**src/rtl/trig_pkg.sv**
```systemverilog
// Shared state encoding and default parameters for the trigger conditioner.
package trig_pkg;

  typedef enum logic [2:0] {
    IDLE    = 3'd0,
    QUAL_HI = 3'd1,
    ACTIVE  = 3'd2,
    QUAL_LO = 3'd3,
    HOLDOFF = 3'd4
  } trig_state_t;

  localparam int TRIG_SYNC_STAGES    = 2;
  localparam int TRIG_FILTER_CYCLES  = 4;
  localparam int TRIG_HOLDOFF_CYCLES = 16;

  function automatic int max_int(input int a, input int b);
    return (a > b) ? a : b;
  endfunction

endpackage

```
**src/rtl/trig_sync.sv**
```systemverilog
// N-flop synchronizer, async active-low reset to 0; latency STAGES edges, no backpressure.
module trig_sync #(
  parameter int STAGES = 2
) (
  input  logic clk_i,
  input  logic rst_ni,
  input  logic d_i,
  output logic q_o
);

  logic [STAGES-1:0] sync_q;

  always_ff @(posedge clk_i or negedge rst_ni) begin
    if (!rst_ni) sync_q <= '0;
    else         sync_q <= {sync_q[STAGES-2:0], d_i};
  end

  assign q_o = sync_q[STAGES-1];

endmodule

```
**src/rtl/trigger_conditioner.sv**
```systemverilog
// Sync + glitch filter + hold-off for an external trigger; SYNC_STAGES+FILTER_CYCLES edges each way.
// Optional glitch counter compiled in with TRIG_GLITCH_CNT_EN; no backpressure.
module trigger_conditioner
  import trig_pkg::*;
#(
  parameter int SYNC_STAGES    = TRIG_SYNC_STAGES,
  parameter int FILTER_CYCLES  = TRIG_FILTER_CYCLES,
  parameter int HOLDOFF_CYCLES = TRIG_HOLDOFF_CYCLES,
  parameter int CNT_W          = 8
) (
  input  logic             fastclk,
  input  logic             reset,
  input  logic             trig_in,
  output logic             trig_out,
  output logic             trig_rise,
  output logic             holdoff,
  output logic [CNT_W-1:0] glitch_cnt
);

  localparam int CW = $clog2(max_int(FILTER_CYCLES, HOLDOFF_CYCLES) + 1);
  localparam logic [CW-1:0] FILT_LOAD = CW'(FILTER_CYCLES - 1);
  localparam logic [CW-1:0] HOLD_LOAD = CW'(HOLDOFF_CYCLES);
  localparam logic [CW-1:0] ONE       = CW'(1);

  logic        trig_s;
  trig_state_t state_q, state_d;
  logic [CW-1:0] cnt_q, cnt_d;
  logic        trig_out_q, trig_out_d;
  logic        trig_rise_q, trig_rise_d;
  logic        holdoff_q, holdoff_d;

  trig_sync #(.STAGES(SYNC_STAGES)) u_sync (
    .clk_i  (fastclk),
    .rst_ni (reset),
    .d_i    (trig_in),
    .q_o    (trig_s)
  );

  // cnt holds the samples still needed to qualify, or the hold-off cycles left
  always_comb begin
    state_d = state_q;
    cnt_d   = cnt_q;
    case (state_q)
      IDLE: begin
        if (trig_s) begin
          if (FILTER_CYCLES == 1) begin
            state_d = ACTIVE;
          end else begin
            state_d = QUAL_HI;
            cnt_d   = FILT_LOAD;
          end
        end
      end
      QUAL_HI: begin
        if (!trig_s)           state_d = IDLE;
        else if (cnt_q == ONE) state_d = ACTIVE;
        else                   cnt_d   = cnt_q - ONE;
      end
      ACTIVE: begin
        if (!trig_s) begin
          if (FILTER_CYCLES == 1) begin
            state_d = HOLDOFF;
            cnt_d   = HOLD_LOAD;
          end else begin
            state_d = QUAL_LO;
            cnt_d   = FILT_LOAD;
          end
        end
      end
      QUAL_LO: begin
        if (trig_s) begin
          state_d = ACTIVE;
        end else if (cnt_q == ONE) begin
          state_d = HOLDOFF;
          cnt_d   = HOLD_LOAD;
        end else begin
          cnt_d = cnt_q - ONE;
        end
      end
      HOLDOFF: begin
        cnt_d = cnt_q - ONE;
        if (cnt_q <= ONE) state_d = IDLE;
      end
      default: begin
        state_d = IDLE;
        cnt_d   = '0;
      end
    endcase
  end

  assign trig_out_d  = (state_d == ACTIVE) || (state_d == QUAL_LO);
  assign trig_rise_d = trig_out_d && !trig_out_q;
  assign holdoff_d   = (state_d == HOLDOFF);

  always_ff @(posedge fastclk or negedge reset) begin
    if (!reset) begin
      state_q     <= IDLE;
      cnt_q       <= '0;
      trig_out_q  <= 1'b0;
      trig_rise_q <= 1'b0;
      holdoff_q   <= 1'b0;
    end else begin
      state_q     <= state_d;
      cnt_q       <= cnt_d;
      trig_out_q  <= trig_out_d;
      trig_rise_q <= trig_rise_d;
      holdoff_q   <= holdoff_d;
    end
  end

  assign trig_out  = trig_out_q;
  assign trig_rise = trig_rise_q;
  assign holdoff   = holdoff_q;

`ifdef TRIG_GLITCH_CNT_EN
  logic             glitch_ev;
  logic [CNT_W-1:0] glitch_q, glitch_d;

  // a high that fails qualification is a glitch; saturate rather than wrap
  assign glitch_ev = (state_q == QUAL_HI) && !trig_s;
  assign glitch_d  = (glitch_ev && (glitch_q != {CNT_W{1'b1}})) ? glitch_q + CNT_W'(1) : glitch_q;

  always_ff @(posedge fastclk or negedge reset) begin
    if (!reset) glitch_q <= '0;
    else        glitch_q <= glitch_d;
  end

  assign glitch_cnt = glitch_q;
`else
  assign glitch_cnt = '0;
`endif

endmodule

```
**config.mk**
```make
export PLATFORM = ihp-sg13g2
export DESIGN_NAME = trigger_conditioner
export DESIGN_NICKNAME = d
export VERILOG_FILES = /design/src/rtl/trig_pkg.sv /design/src/rtl/trig_sync.sv /design/src/rtl/trigger_conditioner.sv
export SDC_FILE = /design/constraint.sdc
export NUM_CORES = 1
export LEC_CHECK = 0
export ABC_AREA = 1
export ABC_CLOCK_PERIOD_IN_PS = 1620
export BUFFER_PORTS_ARGS = -buffer_cell sg13g2_buf_2
export CORE_AREA = 18 18 81 84
export DETAILED_ROUTE_END_ITERATION = 10
export DIE_AREA = 0 0 99 102
export GPL_TIMING_DRIVEN = 0
export PLACE_DENSITY = 0.51
export SLEW_MARGIN = 20
export SYNTH_ARGS = -nofsm -noshare
export SYNTH_HDL_FRONTEND = slang
export SYNTH_SLANG_ARGS = --single-unit
```
**constraint.sdc**
```tcl
create_clock -name fastclk -period 1.62 [get_ports fastclk]
set_clock_uncertainty 0.15 [all_clocks]
set_input_delay 0.243 -clock fastclk [delete_from_list [all_inputs] [get_ports fastclk]]
set_output_delay 0.243 -clock fastclk [all_outputs]
set_load 0.01 [all_outputs]
```
==> impl_summary.txt, run 1 <==
----------------------------------------------------
[Die]
  Core Area ... between 4000 and 5000 um^2
  Width of the die ... ~99 um
  Ports placed on the boundary ... 14
  Initial core utilization ... 27.3%
  Number of well taps ... 0
  Die footprint ... 10,100 um^2
  Total number of placement rows ... 17
  Die span in y ... ~100 um

[Finish]
  Syn-to-layout area delta ... 14.6%
  Count of filler cells inserted in the layout ... between 200 and 300
  Post-layout instance area ... 1260 um^2
  Fraction of layout cells with a size suffix above 1 ... roughly 15%
  Core utilization of the finished layout ... between 30% and 40%
  Net count reported at finish ... approximately 100
  Number of antenna cells inserted ... 0

[Synth]
  Post-synthesis mux area share ... 0%
  Most used DFF post-synth ... dfrbpq_1
  Library cell with the highest instance count after synthesis ... nand2_1
  Parity-gate share of the synthesized area counting xor and xnor cells ... about 2.6%
  Synth top cells by count ... nand2_1, dfrbpq_1, inv_1
  Average cell area after synthesis ... about 14 um^2
  Main combinational cell family by area after synthesis ... simple AND/OR/NAND/NOR gates
  Yosys cell types ... 18
  Cell Area, Synth ... 1100 um^2
  Flop and latch count out of synthesis ... 11
  Cell accounting for the most synthesized area ... dfrbpq_1
  Total of warnings raised by yosys ... 1
  Largest cells by area after synthesis ... dfrbpq_1, nand2_1, buf_1
  Simple-gate area share of the yosys netlist ... 29.6%
  Seq/Total Area, Yosys ... about half
  Area fraction in compound gates after synthesis ... about 6.0%
  Synth top area share ... between 40 and 50%
  Number of instances in the synthesized netlist ... 81

[Place]
  Buffers added on ports ... 5
  Half-perimeter wire length after placement ... ~1.4 mm
  Final estimated routing congestion in global placement ... between 0.4 and 0.5
  DP Area ... between 1000 and 1500 um^2

[Critical path]
  Crit path required time ... about 1.5 ns
  Worst-path cell chain ... inv_4 > nand2_2 > nor2_1 > nor2b_2 > nor2b_2 > buf_1 > inv_2 > nand2_1 > nand2_1
  Startpoint kind of the worst setup timing path ... register
  Launch point of the worst path ... holdoff
  Maximum fanout along the worst path ... 8
  Setup Crit Path Kind ... register to register
  Register-to-Register Setup Slack ... between 0.4 and 0.5 ns
  Delay of the slowest cell on the worst path ... ~0.25 ns
  Arrival @ worst endpoint ... approximately 1.0 ns
  Critical R2R Launch ... holdoff
  Worst R2R Path Depth ... 9
  Kind of end point of the critical path ... register
  R2R Path End ... cnt_q[1]
  Cell type of the slowest stage on the worst timing path ... dfrbpq_1

[Power]
  Highest ir drop seen on vdd ... roughly 3.8 mV
  Overall power consumption ... 0.930 mW
  Leak pwr ... ~170 nW
  Total power per unit cell area ... about 740 nW/um^2

[Status]
  Status ... finished, final reports clean

[Clock network]
  Clock Sink Count ... 11
  Number of CTS-inserted buffers ... 3
  # Post-CTS Setup Buffers ... 0
  Number of buffers on the longest clock path ... 2
  Post-CTS clock slew at the launch and capture registers of the worst setup and hold paths ... ~0.070 ns
  H-Tree Depth ... 1
  Hold bufs inserted after CTS ... 0
  Resized cells post-CTS ... 0
  Clock latency at the later pin of the worst-skew pair ... ~0.17 ns
  CTS tree ... built
  Clk root buf ... buf_2

[Global route]
  Via count of the first global-routing pass ... 514
  Congestion Overflow GR ... 0
  Pin count of the biggest net entering global routing ... 9
  Global-route wire length before repair ... about 3 mm
  Initial antenna violation count ... 0
  GRT Overall Usage ... under 10%

[Hold path]
  Instance count along the most critical hold path ... 0
  Endpoint, Worst Hold ... u_sync.sync_q[1]
  Hold Crit Class ... register to register
  Min-Delay Startpoint ... u_sync.sync_q[0]

[STA]
  Number of failing setup endpoints in the final timing report ... 0
  Clock period minus worst slack ... ~1.1 ns
  Number of max-fanout violations in the final report ... 0
  Fmax ... 881 MHz
  Period utilization ... 70.1%
  Count of final max-slew check failures ... 0
  Relative slew slack ... 91.0%
  Number of endpoints with negative hold slack in the final report ... 0
  Least-Margin Pin Slew ... ~0.23 ns
  RSZ-0062 raised after global routing ... false
  Final-layout setup total negative slack ... 0 ns

[Route]
  Routed Wire Length ... 1.73 mm
  Total length of routed Metal3 wires ... between 700 and 800 um
  Antenna-violating nets left ... 0
  Initial DRC count ... 27
  Average vias per placed instance ... around 4.8
  Number of vias in the routed layout ... 480
  Detail-routed net length per standard cell ... between 15 and 20 um
  Post-detailed-route DRC marker count ... 0
  Routed Metal2 length ... about 960 um
  Length of the first detailed-routing pass in iterations ... 3
  Metal4 WL ... approximately 3 um

[Run]
  MaxCap Viol Count ... 0

----------------------------------------------------
## through the flow
step	worst slack, ns	std cells	hold slack [ns]
2_1_floorplan	0.664	88	0.0336
3_5_place_dp	0.498	95	0.0342
3_3_place_gp	0.581	93	0.0342
4_1_cts	0.474	99	0.000579
5_1_grt	0.352	100	0.0625
6_report	0.485	100	0.0523
## how the worst max path moves through the flow
stage                     endpoint  slack (ns)  depth (start not counted)
final                     cnt_q[1]        0.48                          9
after global routing      cnt_q[4]        0.35                          8
after CTS                 cnt_q[4]        0.47                          8
after detailed placement  cnt_q[4]        0.50                          8
after global placement    cnt_q[4]        0.58                          7
after floorplan           cnt_q[4]        0.66                          7
## registers in the layout, indices dropped and copies added, names as in the netlist
name           count
holdoff            1
cnt_q              5
state_q            2
u_sync.sync_q      2
trig_rise          1
## kinds of logic (layout without fill, tap and decap cells)
| group | count (synthesis) | after routing |
|---|---|---|
| compound gates | 7 | 7 |
| xor+xnor | 2 | 2 |
| other cells | 1 | 8 |
| flops | 11 | 11 |
| simple gates | 40 | 40 |
| buf+inv | 20 | 32 |
## where the power goes
group	total (mW)	switching [mW]	internal [mW]
Clock	0.0986	0.0594	0.0390
Sequential	0.517	0.0473	0.470
Combinational	0.314	0.182	0.133
Total	0.930	0.288	0.642
## routing by layer
metal   global-route usage [%]  vias to the layer above  share of wire (%)
Metal4                       0                        0               0.17
Metal5                       0                        -                  0
Metal3                    4.42                        2                 45
Metal2                    6.58                      200                 55
Metal1                       -                      278                  -
## layout make-up
| cell class | instances | area, um^2 | share of cell area, % |
|---|---|---|---|
| clock inverter | 1 | 5.44 | 0.434 |
| sequential | 11 | 539 | 42.9 |
| multi-input combinational | 49 | 419 | 33.4 |
| tie | 8 | 58.1 | 4.62 |
| inverter | 12 | 72.6 | 5.78 |
| clock buffer | 3 | 27.2 | 2.17 |
| timing repair buffer | 8 | 76.2 | 6.07 |
| buffer | 8 | 58.1 | 4.62 |
## worst max-delay path: cells and delay by family (launching register included)
family        cells  cell delay (ns)
buf+inv           3             0.24
flops             1             0.25
simple gates      6             0.40
## cells in the final DEF, fill, tap and decap left out, drive strengths merged
| cell | Yosys | final |
|---|---|---|
| a21oi | 1 | 1 |
| a22oi | 1 | 1 |
| and2 | 1 | 1 |
| buf | 8 | 18 |
| dfrbpq | 11 | 11 |
| dlygate4sd3 | 0 | 1 |
| inv | 12 | 13 |
| nand2 | 24 | 24 |
| nand3 | 5 | 5 |
| nor2 | 7 | 7 |
| nor2b | 2 | 2 |
| nor3 | 1 | 1 |
| o21ai | 5 | 5 |
| tielo | 1 | 8 |
| xnor2 | 2 | 2 |
(Power assumes the default switching activity.)
==> run 2: changes to the inputs <==
--- a/config.mk
+++ b/config.mk
@@ -6,13 +6,13 @@
 export NUM_CORES = 1
 export LEC_CHECK = 0
 export ABC_AREA = 1
-export ABC_CLOCK_PERIOD_IN_PS = 1620
+export ABC_CLOCK_PERIOD_IN_PS = 1000
 export BUFFER_PORTS_ARGS = -buffer_cell sg13g2_buf_2
 export CORE_AREA = 18 18 81 84
 export DETAILED_ROUTE_END_ITERATION = 10
 export DIE_AREA = 0 0 99 102
 export GPL_TIMING_DRIVEN = 0
-export PLACE_DENSITY = 0.51
+export PLACE_DENSITY = 0.53
 export SLEW_MARGIN = 20
 export SYNTH_ARGS = -nofsm -noshare
 export SYNTH_HDL_FRONTEND = slang
==> constraint.sdc (replaced) <==
create_clock -name fastclk -period 1 [get_ports fastclk]
set_clock_uncertainty 0.15 [all_clocks]
set_input_delay 0.15 -clock fastclk [delete_from_list [all_inputs] [get_ports fastclk]]
set_output_delay 0.15 -clock fastclk [all_outputs]
set_load 0.01 [all_outputs]
==> run 2 against run 1 <==
The run now ends with setup timing unresolved. First-iteration DRC count is 56% higher. Core utilization grew 4.7 points. Count of clock-buffer cells in the layout did not move. Cell count increased by 16%. Global-route usage is 0.40 points higher. Hold slack got worse by 0.015 ns. Die area unchanged. Sequential cell count is the same. Largest cell class unchanged. Highest routed layer unchanged.
==> impl_summary.txt, run 2 (synthesized netlist as in run 1, its figures left out) <==
----------------------------------------------------
[Die]
  Width of the die ... 99 um (unchanged)
  Die footprint ... 10,100 um^2 (unchanged)
  Core Area ... 4010 um^2 (unchanged)
  Initial core utilization ... 27.3% (unchanged)
  Ports placed on the boundary ... 14 (unchanged)
  Total number of placement rows ... 17 (unchanged)
  Number of well taps ... 0 (unchanged)
  Die span in y ... 102 um (unchanged)

[STA]
  Fmax ... 986 MHz (was 881 MHz)
  Min Hold Slack ... 0.0369 ns (was 0.0523 ns)
  Final-layout setup total negative slack ... -0.0298 ns (was 0 ns)
  Period utilization ... 101% (was 70.1%)
  RSZ-0062 raised after global routing ... true (was false)
  Relative slew slack ... 91.4% (was 91.0%)
  Final worst-path setup slack ... -0.0143 ns (was 0.485 ns)
  Number of max-fanout violations in the final report ... 0 (unchanged)
  Number of failing setup endpoints in the final timing report ... 4 (was 0)
  Least-Margin Pin Slew ... 0.215 ns (was 0.226 ns)
  Count of final max-slew check failures ... 0 (unchanged)
  Clock period minus worst slack ... 1.01 ns (was 1.14 ns)
  Number of endpoints with negative hold slack in the final report ... 0 (unchanged)

[Route]
  Initial DRC count ... 42 (was 27)
  Length of the first detailed-routing pass in iterations ... 4 (was 3)
  Number of vias in the routed layout ... 569 (was 480)
  Detail-routed net length per standard cell ... 17.7 um (was 17.3 um)
  Average vias per placed instance ... 4.91 (was 4.80)
  Post-detailed-route DRC marker count ... 0 (unchanged)
  Routed Wire Length ... 2.05 mm (was 1.73 mm)
  Antenna-violating nets left ... 0 (unchanged)

[Global route]
  GRT Overall Usage ... 3.10% (was 2.70%)
  Metal3 Usage GRT ... 4.38% (was 4.42%)
  Busiest layer in global routing ... Metal2 (unchanged)
  Congestion Overflow GR ... 0 (unchanged)
  Pin count of the biggest net entering global routing ... 9 (unchanged)
  Initial antenna violation count ... 0 (unchanged)
  Global Route Metal4 Usage ... 0% (unchanged)
  GR Util Metal2 ... 8.42% (was 6.58%)
  Global-route wire length before repair ... 3.31 mm (was 3.00 mm)
  Via count of the first global-routing pass ... 550 (was 514)

[Power]
  Total power per unit cell area ... 1220 nW/um^2 (was 741 nW/um^2)
  Share of power burned in the clock network ... 9.1% (was 10.6%)
  Highest ir drop seen on vdd ... 12.4 mV (was 3.78 mV)
  Part of the power in combinational logic ... 42.7% (was 33.8%)
  Overall power consumption ... 1.76 mW (was 0.930 mW)
  Leak pwr ... 166 nW (was 173 nW)
  Net switching power figure ... 0.564 mW (was 0.288 mW)
  Net switching fraction of the power ... 32.1% (was 31.0%)
  Reg power frac ... 48.1% (was 55.6%)
  Internal power summed over all cells ... 1.19 mW (was 0.642 mW)

[Critical path]
  Arrival @ worst endpoint ... 0.91 ns (was 1.04 ns)
  Worst path top cell family by delay ... simple AND/OR/NAND/NOR gates (unchanged)
  Crit path required time ... 0.89 ns (was 1.53 ns)
  Worst-path cell chain ... nor2_2 > nand3_1 > buf_2 > nor2_2 > nand3_1 > o21ai_1 (was inv_4 > nand2_2 > nor2_1 > nor2b_2 > nor2b_2 > buf_1 > inv_2 > nand2_1 > nand2_1)
  Cell type of the slowest stage on the worst timing path ... dfrbpq_2 (was dfrbpq_1)
  Kind of end point of the critical path ... register (unchanged)
  Setup Crit Path Kind ... register to register (unchanged)
  Startpoint kind of the worst setup timing path ... register (unchanged)
  Maximum fanout along the worst path ... 3 (was 8)
  Delay of the slowest cell on the worst path ... 0.21 ns (was 0.25 ns)
  CP bufs+invs ... 1 (was 3)

[Finish]
  Core utilization of the finished layout ... 36.0% (was 31.3%)
  Register with the highest flop count ... cnt_q (unchanged)
  Commonest cells after routing, fill and taps aside ... buf_1, nand2_1, inv_1 (was nand2_1, inv_1, dfrbpq_1)
  Net count reported at finish ... 120 (was 104)
  Multi-input gate area in the final layout ... 452 um^2 (was 419 um^2)
  Most frequent standard cell in the layout excluding fill and tap cells ... buf_1 (was nand2_1)
  Number of antenna cells inserted ... 0 (unchanged)
  Count of filler cells inserted in the layout ... 267 (was 283)
  Syn-to-layout area delta ... 31.6% (was 14.6%)
  Fraction of layout cells with a size suffix above 1 ... 30.2% (was 15.0%)
  Number of flip-flops in the largest register ... 5 (unchanged)
  Registers with the most flip-flops ... cnt_q x5, state_q x2, u_sync.sync_q x2 (unchanged)
  Sequential cell area ... 553 um^2 (was 539 um^2)

[Clock network]
  H-Tree Depth ... 1 (unchanged)
  CTS tree ... built (unchanged)
  Clk root buf ... buf_2 (unchanged)
  Clock latency at the later pin of the worst-skew pair ... 0.17 ns (about the same)
  Number of buffers on the longest clock path ... 2 (unchanged)
  Number of CTS-inserted buffers ... 3 (unchanged)
  Post-CTS clock slew at the launch and capture registers of the worst setup and hold paths ... 0.07 ns (about the same)
  Clock Sink Count ... 11 (unchanged)

[Place]
  Buffers added on ports ... 5 (unchanged)
  Final estimated routing congestion in global placement ... 0.454 (about the same)
  Half-perimeter wire length after placement ... 1.38 mm (was 1.42 mm)

[Status]
  Status ... complete, but fails checks (was finished, final reports clean)
  Violations in the final reports ... setup timing

[Run]
  MaxCap Viol Count ... 0 (unchanged)

[Hold path]
  Hold Crit Class ... primary input to asynchronous set/reset pin (was register to register)

----------------------------------------------------
-- run 2: cell count changes in the layout (fill, tap and decap cells not counted), moves of 2 or more --
cell | previous run | this run
dfrbpq_1 | 11 | 3
nor2_2 | 2 | 5
nand2_2 | 1 | 7
nand2_1 | 23 | 17
buf_2 | 8 | 10
nor2_1 | 5 | 2
dfrbpq_2 | 0 | 8
buf_1 | 10 | 23
-- run 2: final cells by class --
| class | count | share of cell area (%) |
|---|---|---|
| flip-flops and latches | 11 | 38.4 |
| multi-input cells | 49 | 31.3 |
| repair buffers | 24 | 14.7 |
| inverters | 12 | 5.28 |
| plain buffers | 8 | 4.03 |
| tie cells | 8 | 4.03 |
| clock buffers | 3 | 1.89 |
| clock inverters | 1 | 0.377 |
-- run 2: worst paths after layout --
path                                  startpoint          endpoint  slack [ns]  depth (start not counted)
worst max-delay path                    cnt_q[2]           holdoff       -0.01                          6
worst min-delay path                       reset          cnt_q[2]        0.04                          1
worst max register to register          cnt_q[2]           holdoff       -0.01                          6
worst min register to register  u_sync.sync_q[0]  u_sync.sync_q[1]        0.05                          0
max in group asynchronous                  reset  u_sync.sync_q[0]        0.38                          2
min in group fastclk            u_sync.sync_q[0]  u_sync.sync_q[1]        0.05                          0
-- run 2: per-layer routing --
layer / up-vias / wire, um
Metal2: 236 / 1140
Metal1: 313 / -
Metal4: 0 / 110
Metal3: 20 / 805
Metal5: - / 0
-- run 2: stage by stage --
stage | setup WS (ns) | instance area (um^2) | instances
6_report | -0.0143 | 1440 | 116
5_1_grt | -0.0758 | 1440 | 116
3_3_place_gp | -0.0303 | 1190 | 93
4_1_cts | -0.0103 | 1360 | 109
2_1_floorplan | 0.0435 | 1150 | 88
3_5_place_dp | -0.113 | 1210 | 95
-- run 2: timing repair --
item	CTS	global route
setup endpoints to repair	6	8
hold buffers	1	0
setup buffers	9	7
endpoints found under the hold margin	1	0
resized for setup	13	9
gates cloned	0	0
pin swaps	3	3
-- run 2: power groups by stage --
stage | combinational (mW) | sequential, mW | clock, mW
after floorplan | 0.391 | 0.837 | 0
after global placement | 0.487 | 0.849 | 0
after detailed placement | 0.512 | 0.849 | 0
after CTS | 0.652 | 0.838 | 0.171
after global routing | 0.847 | 0.857 | 0.189
final | 0.751 | 0.846 | 0.161
